[config.mk]
export PLATFORM = asap7
export DESIGN_NAME = serial_ripple_borrow_subtractor
export DESIGN_NICKNAME = d
export VERILOG_FILES = /design/src/rtl/serial_ripple_borrow_subtractor.sv
export SDC_FILE = /design/constraint.sdc
export NUM_CORES = 1
export LEC_CHECK = 0
export BUFFER_PORTS_ARGS = -buffer_cell BUFx2_ASAP7_75t_R
export CAP_MARGIN = 15
export CORE_MARGIN = 2.5
export CORE_UTILIZATION = 50
export CORNER = BC
export DETAILED_ROUTE_END_ITERATION = 7
export PLACE_DENSITY = 0.73
export SYNTH_ARGS = -nofsm -noshare
export SYNTH_HDL_FRONTEND = slang
export SYNTH_SLANG_ARGS = --single-unit
[constraint.sdc]
# times in ps, capacitances in fF
create_clock -name clk -period 458 [get_ports clk]
set_clock_uncertainty 20 [all_clocks]
set_input_delay 91.6 -clock clk [delete_from_list [all_inputs] [get_ports clk]]
set_output_delay 91.6 -clock clk [all_outputs]
set_load 0.5 [all_outputs]
[src/rtl/serial_ripple_borrow_subtractor.sv]
// Bit-serial subtractor: D = A - B - Bin, one bit per clock, LSB first, through a
// single registered borrow stage, with valid/ready handshakes on input and output.
module serial_ripple_borrow_subtractor #(
  parameter int WIDTH = 4
) (
  input  logic             clk,
  input  logic             rst,
  input  logic [WIDTH-1:0] A,
  input  logic [WIDTH-1:0] B,
  input  logic             Bin,
  input  logic             in_valid,
  output logic             in_ready,
  output logic [WIDTH-1:0] D,
  output logic             Bout,
  output logic             out_valid,
  input  logic             out_ready
);

  localparam int CW = $clog2(WIDTH) + 1;
  localparam logic [CW-1:0] LAST = CW'(WIDTH - 1);

  typedef enum logic [1:0] {S_IDLE, S_BUSY, S_DONE} state_t;

  state_t           r_state;
  state_t           w_state_next;
  logic [WIDTH-1:0] r_a;
  logic [WIDTH-1:0] r_b;
  logic [WIDTH-1:0] r_res;
  logic             r_borrow;
  logic [CW-1:0]    r_cnt;

  logic             w_a_bit;
  logic             w_b_bit;
  logic             w_d_bit;
  logic             w_borrow_next;
  logic             w_last;
  logic [WIDTH-1:0] w_res_next;

  assign w_a_bit       = r_a[0];
  assign w_b_bit       = r_b[0];
  assign w_d_bit       = w_a_bit ^ w_b_bit ^ r_borrow;
  assign w_borrow_next = (~w_a_bit & w_b_bit) | (~(w_a_bit ^ w_b_bit) & r_borrow);
  assign w_last        = (r_cnt == LAST);
  // New bit enters at the MSB so that after WIDTH shifts bit 0 sits at the LSB.
  assign w_res_next    = (WIDTH'(w_d_bit) << (WIDTH - 1)) | (r_res >> 1);

  always_ff @(posedge clk) begin
    if (rst) begin
      r_state <= S_IDLE;
    end else begin
      r_state <= w_state_next;
    end
  end

  always_comb begin
    w_state_next = r_state;
    in_ready     = 1'b0;
    out_valid    = 1'b0;
    case (r_state)
      S_IDLE: begin
        in_ready = 1'b1;
        if (in_valid) begin
          w_state_next = S_BUSY;
        end
      end
      S_BUSY: begin
        if (w_last) begin
          w_state_next = S_DONE;
        end
      end
      S_DONE: begin
        out_valid = 1'b1;
        if (out_ready) begin
          w_state_next = S_IDLE;
        end
      end
      default: w_state_next = S_IDLE;
    endcase
  end

  always_ff @(posedge clk) begin
    if (rst) begin
      r_a      <= '0;
      r_b      <= '0;
      r_res    <= '0;
      r_borrow <= 1'b0;
      r_cnt    <= '0;
      D        <= '0;
      Bout     <= 1'b0;
    end else begin
      case (r_state)
        S_IDLE: begin
          if (in_valid) begin
            r_a      <= A;
            r_b      <= B;
            r_borrow <= Bin;
            r_cnt    <= '0;
            r_res    <= '0;
          end
        end
        S_BUSY: begin
          r_a      <= r_a >> 1;
          r_b      <= r_b >> 1;
          r_borrow <= w_borrow_next;
          r_cnt    <= r_cnt + CW'(1);
          r_res    <= w_res_next;
          // Outputs update only here, so partial results never reach D.
          if (w_last) begin
            D    <= w_res_next;
            Bout <= w_borrow_next;
          end
        end
        default: begin
        end
      endcase
    end
  end

endmodule
[asap7_excerpts/config.mk]
# Excerpt of asap7/config.mk
# A value set with ?= is a default, which the design's own settings replace.
export DONT_USE_CELLS          = *x1p*_ASAP7* *xp*_ASAP7*
export DONT_USE_CELLS          += SDF* ICG*
export MIN_ROUTING_LAYER       ?= M2
export MIN_CLK_ROUTING_LAYER   ?= M4
export MAX_ROUTING_LAYER       ?= M7
[asap7_excerpts/tech.lef]
# Excerpt of asap7/lef/asap7_tech_1x_201209.lef
LAYER M1
  TYPE ROUTING ;
  DIRECTION VERTICAL ;
  PITCH 0.036 ;
  WIDTH 0.018 ;
END M1
LAYER M2
  TYPE ROUTING ;
  DIRECTION HORIZONTAL ;
  WIDTH 0.018 ;
  PITCH 0.045 0.036 ;
END M2
LAYER M3
  TYPE ROUTING ;
  DIRECTION VERTICAL ;
  PITCH 0.036 ;
  WIDTH 0.018 ;
END M3
LAYER M4
  TYPE ROUTING ;
  DIRECTION HORIZONTAL ;
  PITCH 0.048 ;
  WIDTH 0.024 ;
END M4
LAYER M5
  TYPE ROUTING ;
  DIRECTION VERTICAL ;
  PITCH 0.048 ;
  WIDTH 0.024 ;
END M5
LAYER M6
  TYPE ROUTING ;
  DIRECTION HORIZONTAL ;
  PITCH 0.064 ;
  WIDTH 0.032 ;
END M6
LAYER M7
  TYPE ROUTING ;
  DIRECTION VERTICAL ;
  PITCH 0.064 ;
  WIDTH 0.032 ;
  TYPE ROUTING ;
  DIRECTION VERTICAL ;
END M7
# Excerpt of asap7/lef/asap7sc7p5t_28_R_1x_220121a.lef
SITE asap7sc7p5t
  CLASS CORE ;
  SIZE 0.054 BY 0.270 ;
END asap7sc7p5t
[asap7_excerpts/setRC.tcl]
# Excerpt of asap7/setRC.tcl
# Resistance in kohm and capacitance in fF, per um of wire. Final timing uses extracted values instead.
set_layer_rc -layer M2 -resistance 4.62311E-02 -capacitance 1.84542E-01
set_layer_rc -layer M3 -resistance 3.63251E-02 -capacitance 1.53955E-01
set_layer_rc -layer M4 -resistance 2.03083E-02 -capacitance 1.89434E-01
set_layer_rc -layer M5 -resistance 1.93005E-02 -capacitance 1.71593E-01
set_layer_rc -layer M6 -resistance 1.18619E-02 -capacitance 1.76146E-01
set_layer_rc -layer M7 -resistance 1.25311E-02 -capacitance 1.47030E-01
set_wire_rc -signal -resistance 3.23151E-02 -capacitance 1.73323E-01
set_wire_rc -clock -resistance 5.13971E-02 -capacitance 1.44549E-01
[asap7_excerpts/cells.lib]
/* An excerpt, not the whole library; the values are those that the flow read. Cells: for some kinds
   of gate, the type with the most total area after synthesis. Some cells of the worst setup path
   after synthesis are included. Some of that path's arcs have their delay table, with only the
   index points near the path's slews and loads. Of an arc's conditions, only those that set its
   delay on the path are kept. All files have the units and conditions of the first. Everything else
   is left out. */
/* asap7/lib/NLDM/asap7sc7p5t_AO_RVT_FF_nldm_211120.lib.gz */
library (asap7sc7p5t_AO_RVT_FF_nldm_211120) {
  delay_model : table_lookup;
  capacitive_load_unit (1,ff);
  leakage_power_unit : "1pW";
  time_unit : "1ps";
  voltage_unit : "1V";
  nom_temperature : 0;
  nom_voltage : 0.77;
  operating_conditions (PVT_0P77V_0C) {
    process : 1;
    temperature : 0;
    voltage : 0.77;
  }
  cell (AOI221x1_ASAP7_75t_R) {
    area : 0.20412;
    leakage_power () {
      value : 61.2019;
    }
    pin (Y) {
      direction : output;
      function : "(!A1 * !B1 * !C) + (!A1 * !B2 * !C) + (!A2 * !B1 * !C) + (!A2 * !B2 * !C)";
      max_capacitance : 46.08;
    }
    pin (A1) {
      direction : input;
      capacitance : 0.975663;
      rise_capacitance : 0.958602;
      fall_capacitance : 0.975663;
    }
    pin (A2) {
      direction : input;
      capacitance : 0.929709;
      rise_capacitance : 0.919729;
      fall_capacitance : 0.929709;
    }
    pin (B1) {
      direction : input;
      capacitance : 0.978058;
      rise_capacitance : 0.962469;
      fall_capacitance : 0.978058;
    }
    pin (B2) {
      direction : input;
      capacitance : 0.937198;
      rise_capacitance : 0.927948;
      fall_capacitance : 0.937198;
    }
    pin (C) {
      direction : input;
      capacitance : 0.953341;
      rise_capacitance : 0.953341;
      fall_capacitance : 0.952166;
    }
  }
}
/* asap7/lib/NLDM/asap7sc7p5t_INVBUF_RVT_FF_nldm_220122.lib.gz */
library (asap7sc7p5t_INVBUF_RVT_FF_nldm_211120) {
  lu_table_template (delay_template_7x7_x1) {
    variable_1 : input_net_transition;
    variable_2 : total_output_net_capacitance;
  }
  cell (BUFx2_ASAP7_75t_R) {
    area : 0.0729;
    pin (Y) {
      direction : output;
      function : "A";
      max_capacitance : 92.16;
      timing () {
        related_pin : "A";
        timing_sense : positive_unate;
        timing_type : combinational;
        cell_fall (delay_template_7x7_x1) {
          index_1 ("5, 10, 20, 40");
          index_2 ("2.88, 5.76");
          values ( \
            "15.6055, 19.421", \
            "17.2451, 21.0313", \
            "20.3794, 24.1683", \
            "25.2633, 29.1814" \
          );
        }
      }
    }
    pin (A) {
      direction : input;
      capacitance : 0.577042;
      rise_capacitance : 0.577042;
      fall_capacitance : 0.576706;
    }
  }
  cell (BUFx3_ASAP7_75t_R) {
    area : 0.08748;
    pin (Y) {
      direction : output;
      function : "A";
      max_capacitance : 92.16;
      timing () {
        related_pin : "A";
        timing_sense : positive_unate;
        timing_type : combinational;
        cell_rise (delay_template_7x7_x1) {
          index_1 ("5, 10");
          index_2 ("5.76, 11.52");
          values ( \
            "16.1685, 21.4832", \
            "17.6644, 22.9715" \
          );
        }
      }
    }
    pin (A) {
      direction : input;
      capacitance : 0.693513;
      rise_capacitance : 0.693366;
      fall_capacitance : 0.693513;
    }
  }
  cell (INVx1_ASAP7_75t_R) {
    area : 0.04374;
    pin (Y) {
      direction : output;
      function : "!A";
      max_capacitance : 46.08;
      timing () {
        related_pin : "A";
        timing_sense : negative_unate;
        timing_type : combinational;
        cell_fall (delay_template_7x7_x1) {
          index_1 ("20, 40, 80");
          index_2 ("1.44, 2.88");
          values ( \
            "10.1602, 14.3589", \
            "13.0167, 18.6943", \
            "16.525, 24.021" \
          );
        }
      }
    }
    pin (A) {
      direction : input;
      capacitance : 0.683716;
      rise_capacitance : 0.683678;
      fall_capacitance : 0.683716;
    }
  }
}
/* asap7/lib/NLDM/asap7sc7p5t_OA_RVT_FF_nldm_211120.lib.gz */
library (asap7sc7p5t_OA_RVT_FF_nldm_211120) {
  lu_table_template (delay_template_7x7_x1) {
    variable_1 : input_net_transition;
    variable_2 : total_output_net_capacitance;
  }
  cell (OA211x2_ASAP7_75t_R) {
    area : 0.11664;
    pin (Y) {
      direction : output;
      function : "(A1 * B * C) + (A2 * B * C)";
      max_capacitance : 92.16;
      timing () {
        related_pin : "C";
        timing_sense : positive_unate;
        timing_type : combinational;
        when : "(A1 * A2 * B)";
        cell_fall (delay_template_7x7_x1) {
          index_1 ("5, 10, 20, 40");
          index_2 ("1.44, 2.88");
          values ( \
            "27.1437, 30.0481", \
            "28.6706, 31.5883", \
            "31.9513, 34.8739", \
            "39.046, 41.9706" \
          );
        }
      }
    }
    pin (A1) {
      direction : input;
      capacitance : 0.541166;
      rise_capacitance : 0.536639;
      fall_capacitance : 0.541166;
    }
    pin (A2) {
      direction : input;
      capacitance : 0.570419;
      rise_capacitance : 0.570067;
      fall_capacitance : 0.570419;
    }
    pin (B) {
      direction : input;
      capacitance : 0.437017;
      rise_capacitance : 0.437017;
      fall_capacitance : 0.430291;
    }
    pin (C) {
      direction : input;
      capacitance : 0.447261;
      rise_capacitance : 0.447261;
      fall_capacitance : 0.439142;
    }
  }
}
/* asap7/lib/NLDM/asap7sc7p5t_SIMPLE_RVT_FF_nldm_211120.lib.gz */
library (asap7sc7p5t_SIMPLE_RVT_FF_nldm_250407) {
  cell (NAND2x1_ASAP7_75t_R) {
    area : 0.08748;
    cell_leakage_power : 73.0228;
    leakage_power () {
      value : 73.0228;
    }
    pin (Y) {
      direction : output;
      function : "(!A) + (!B)";
      max_capacitance : 46.08;
    }
    pin (A) {
      direction : input;
      capacitance : 1.07898;
      rise_capacitance : 1.07898;
      fall_capacitance : 1.04531;
    }
    pin (B) {
      direction : input;
      capacitance : 1.08055;
      rise_capacitance : 1.07894;
      fall_capacitance : 1.08055;
    }
  }
}
/* asap7/lib/NLDM/asap7sc7p5t_SEQ_RVT_FF_nldm_220123.lib */
library (asap7sc7p5t_SEQ_RVT_FF_nldm_220123) {
  cell (DFFHQNx1_ASAP7_75t_R) {
    area : 0.2916;
    leakage_power () {
      value : 150.698;
    }
    pin (QN) {
      direction : output;
      function : "IQN";
      max_capacitance : 46.08;
    }
    pin (CLK) {
      direction : input;
      capacitance : 0.52201;
      rise_capacitance : 0.517449;
      fall_capacitance : 0.52201;
    }
    pin (D) {
      direction : input;
      capacitance : 0.62135;
      rise_capacitance : 0.62135;
      fall_capacitance : 0.619256;
    }
    ff (IQN,IQNN) {
      clocked_on : "CLK";
      next_state : "!D";
    }
  }
}
# Cells and area after synthesis, for the excerpt's cell types
[synth_cell_usage]
columns = ["cell", "n", "total_area_um2"]
rows = [
  ["DFFHQNx1", 22, 6.415],
  ["AOI221x1", 6, 1.225],
  ["NAND2x1", 13, 1.137],
  ["OA211x2", 8, 0.933],
  ["INVx1", 16, 0.700],
  ["BUFx3", 3, 0.262],
  ["BUFx2", 1, 0.073],
  ["types not in the excerpt (16)", 44, 4.447],
  ["total", 113, 15.192],
]

# Slew, load and delay along the worst setup path after synthesis
# Ideal clock, no wire load.
[synth_launch]
path_kind = "input-to-reg"
input_arrival_ps = 91.6
[synth_arcs]
columns = ["cell", "arc", "edge_in_out", "in_slew_ps", "fanout", "load_cap_fF", "arc_delay_ps", "out_arrival_ps"]
rows = [
  ["BUFx3", "A to Y", "rise to rise", 0.0, 9, 8.70, 17.4, 109.0],
  ["INVx1", "A to Y", "rise to fall", 20.4, 5, 2.33, 12.8, 121.8],
  ["BUFx2", "A to Y", "fall to fall", 16.0, 10, 5.45, 22.5, 144.3],
  ["OA211x2", "C to Y", "fall to fall", 16.6, 1, 0.62, 29.2, 173.5],
]
[synth_path_end]
arrival_ps = 173.5
required_time_ps = 427.9
slack_ps = 254.4

==> impl_metrics.toml <==
[outcome]
status = "complete, no violations"

[synth]
synth_top_area_share_pct = 42.2
synth_cell_types = 23
synthSimpleGateAreaFrac_pct = 19.4
yosysWarnings = 1
synth-xor-area-share_pct = 0
synth-seq-cells = 22
avgSynthCellArea_um2 = 0.134
synth_fp_nets = 127
postSynth.asyncResetShare_pct = 0
synth_cells = 113
syn_area_um2 = 15.2
synth_fa_ha_area_share_pct = 1.34
yosysTopAreaCell = "DFFHQNx1"
ys_top_cells_by_area = "DFFHQNx1 (42%), AOI221x1 (8.1%), NAND2x1 (7.5%)"
ys.flop_type = "DFFHQNx1"
synth_comb_area_leader = "compound AO/OA/AOI/OAI gates"
synth_compound_area_share_pct = 26.7
synth-seq-area-share_pct = 42.2

[grt]
grt_max_degree = 15
grt_pass1_wl_um = 412
overflow = 0
track_usage_pct = 2.83
grt_pass1_vias = 971

[layout]
utilization_pct = 61.3
fillerInstances = 172
n_antenna_cell = 0
final_area_um2 = 17.2
final_layout_size_suffix_gt1_share_pct = 38.3
area_growth_pct = 13.0
fin_nets = 144

[placed_design]
placed_area_um2 = 16.9
portBuffers = 19
dpl.hpwl_um = 205
routabilityCongestion = 0.456
preCtsSetupSlack_ps = 234

[clock_tree]
cts.sinks = 22
cts_tree = "built"
cts-root-buf = "BUFx2"
clk_pin_slew_ps = 25
clock_path_buffers = 2
cts_buffers = 3
clkLatencyLatePin_ps = 33
htreeDepth = 1
cts-resized-gates = 0
ctsHoldBuffers = 0
cts_setup_buffers = 0

[worst_setup_path]
cp-startpoint = "r_state[1]"
worstSetupStartpointType = "register"
worstPathArrival_ps = 147
worstPathMaxFanout = 12
end_kind = "primary output"
worst_ep_required_time_ps = 346
crit_type = "register to primary output"
r2r-start = "r_state[1]"

[route]
dr.pass1.iters = 2
drt_iter0_drc = 33
vias_per_cell = 5.97
drt_wl_total_um = 253
drc = 0
vias = 991
avgRoutedWirePerCell_um = 1.52
antenna_left = 0

[power]
ir_worst_vdd_v = 0.00297
power.static_leakage_nw = 9.53
powerDensity_mw_per_mm2 = 7590
finalPower_mw = 0.130

[sta]
setup_ws_ps = 199
max_slew_margin_pct = 72.8
setup_tns_ps = 0
finalSetupViolations = 0
rsz0062_at_grt = "false"
maxSlewViolCount = 0
hold_viol = 0
fmax_mhz = 3870
worstMarginPinSlew_ps = 87.2
fin_crit_sh_pct = 56.5
fin_crit_ps = 259

[die]
core_um2 = 28.0
dieArea_um2 = 111
die-height_um = 10.5
io_pins = 20
start_util_pct = 54.3
dieWidth_um = 10.5
core.rowCount = 19

[min_path]
min-delay-start = "r_a[2]"
holdCritPathClass = "register to register"

[job]
cap_violations = 0
## path summary, 6_finish.rpt
check             endpoint  slack [ps]  depth (start not counted)
hold reg to reg     r_a[2]          23                          1
setup / recovery  in_ready         199                          2
setup reg to reg      D[0]         255                          4
hold / removal      r_a[2]          23                          1
## power by group
group          leakage, nW  internal (mW)  total (mW)  switching, mW
logic                 5.82         0.0102      0.0212         0.0111
registers             3.58         0.0765      0.0798        0.00330
clock network        0.130        0.00900      0.0292         0.0201
total                 9.53         0.0957       0.130         0.0345
## per-stage QoR
step / instances / hold WS (ps)
4_1_cts: 166 / 23.1
2_1_floorplan: 113 / 20.2
5_1_grt: 166 / 23.9
3_5_place_dp: 163 / 22.0
6_report: 166 / 22.7
3_3_place_gp: 163 / 21.9
## kinds of logic (layout without fill, tap and decap cells)
kind of cell | after synthesis | after routing
AO/OA/AOI/OAI | 32 | 32
adder cells (fa/ha/maj) | 1 | 1
buffers and inverters | 25 | 40
flip-flops | 22 | 22
AND/OR/NAND/NOR | 33 | 33
## cell usage in the layout, fill, tap and decap left out, types with 2 or more instances in the layout
| master | count |
|---|---|
| AOI221x1 | 6 |
| OA21x2 | 10 |
| NAND2x1 | 13 |
| BUFx2 | 22 |
| INVx1 | 16 |
| NOR2x1 | 4 |
| OR3x1 | 2 |
| AO21x1 | 2 |
| AND3x1 | 4 |
| DFFHQNx1 | 22 |
| OA211x2 | 8 |
| AND2x2 | 7 |
| OR4x1 | 2 |
| AO32x1 | 4 |
## metal layers
| layer | share of wire, % | up-vias | wire (um) | global-route usage [%] |
|---|---|---|---|---|
| M7 | 0 | - | 0 | 0 |
| M6 | 0 | 0 | 0 | 0 |
| M5 | 7.1 | 0 | 18 | 1.51 |
| M4 | 9.1 | 15 | 23 | 1.78 |
| M3 | 48 | 36 | 121 | 5.39 |
| M2 | 36 | 525 | 90 | 5.23 |
| M1 | - | 415 | - | - |
## critical path: stages, from the launching register on
cell and delay [ps]:
DFFHQNx1 66, AND2x2 31, BUFx2 15
## area by class of cell
| type | instances | area, um^2 | area share [%] |
|---|---|---|---|
| inverter | 18 | 0.831 | 4.84 |
| sequential | 22 | 6.42 | 37.4 |
| clock buffer | 3 | 0.219 | 1.27 |
| tap | 38 | 1.11 | 6.46 |
| timing repair buffer | 19 | 1.39 | 8.07 |
| multi-input combinational | 66 | 7.20 | 42.0 |
## registers in the layout, summed over array words and instances, names as in the netlist
name      count
Bout          1
D             4
r_a           4
r_b           4
r_borrow      1
r_cnt         3
r_res         3
r_state       2
## Yosys cell counts (all sizes together), types with 4 or more instances
cell and count:
AND3 4, AND2 7, INV 18, AOI221 6, BUF 7, AO32 4
OA211 8, OA21 10, NAND2 13, DFFHQN 22, NOR2 4
Note: power is estimated with default switching activity, not from simulation.
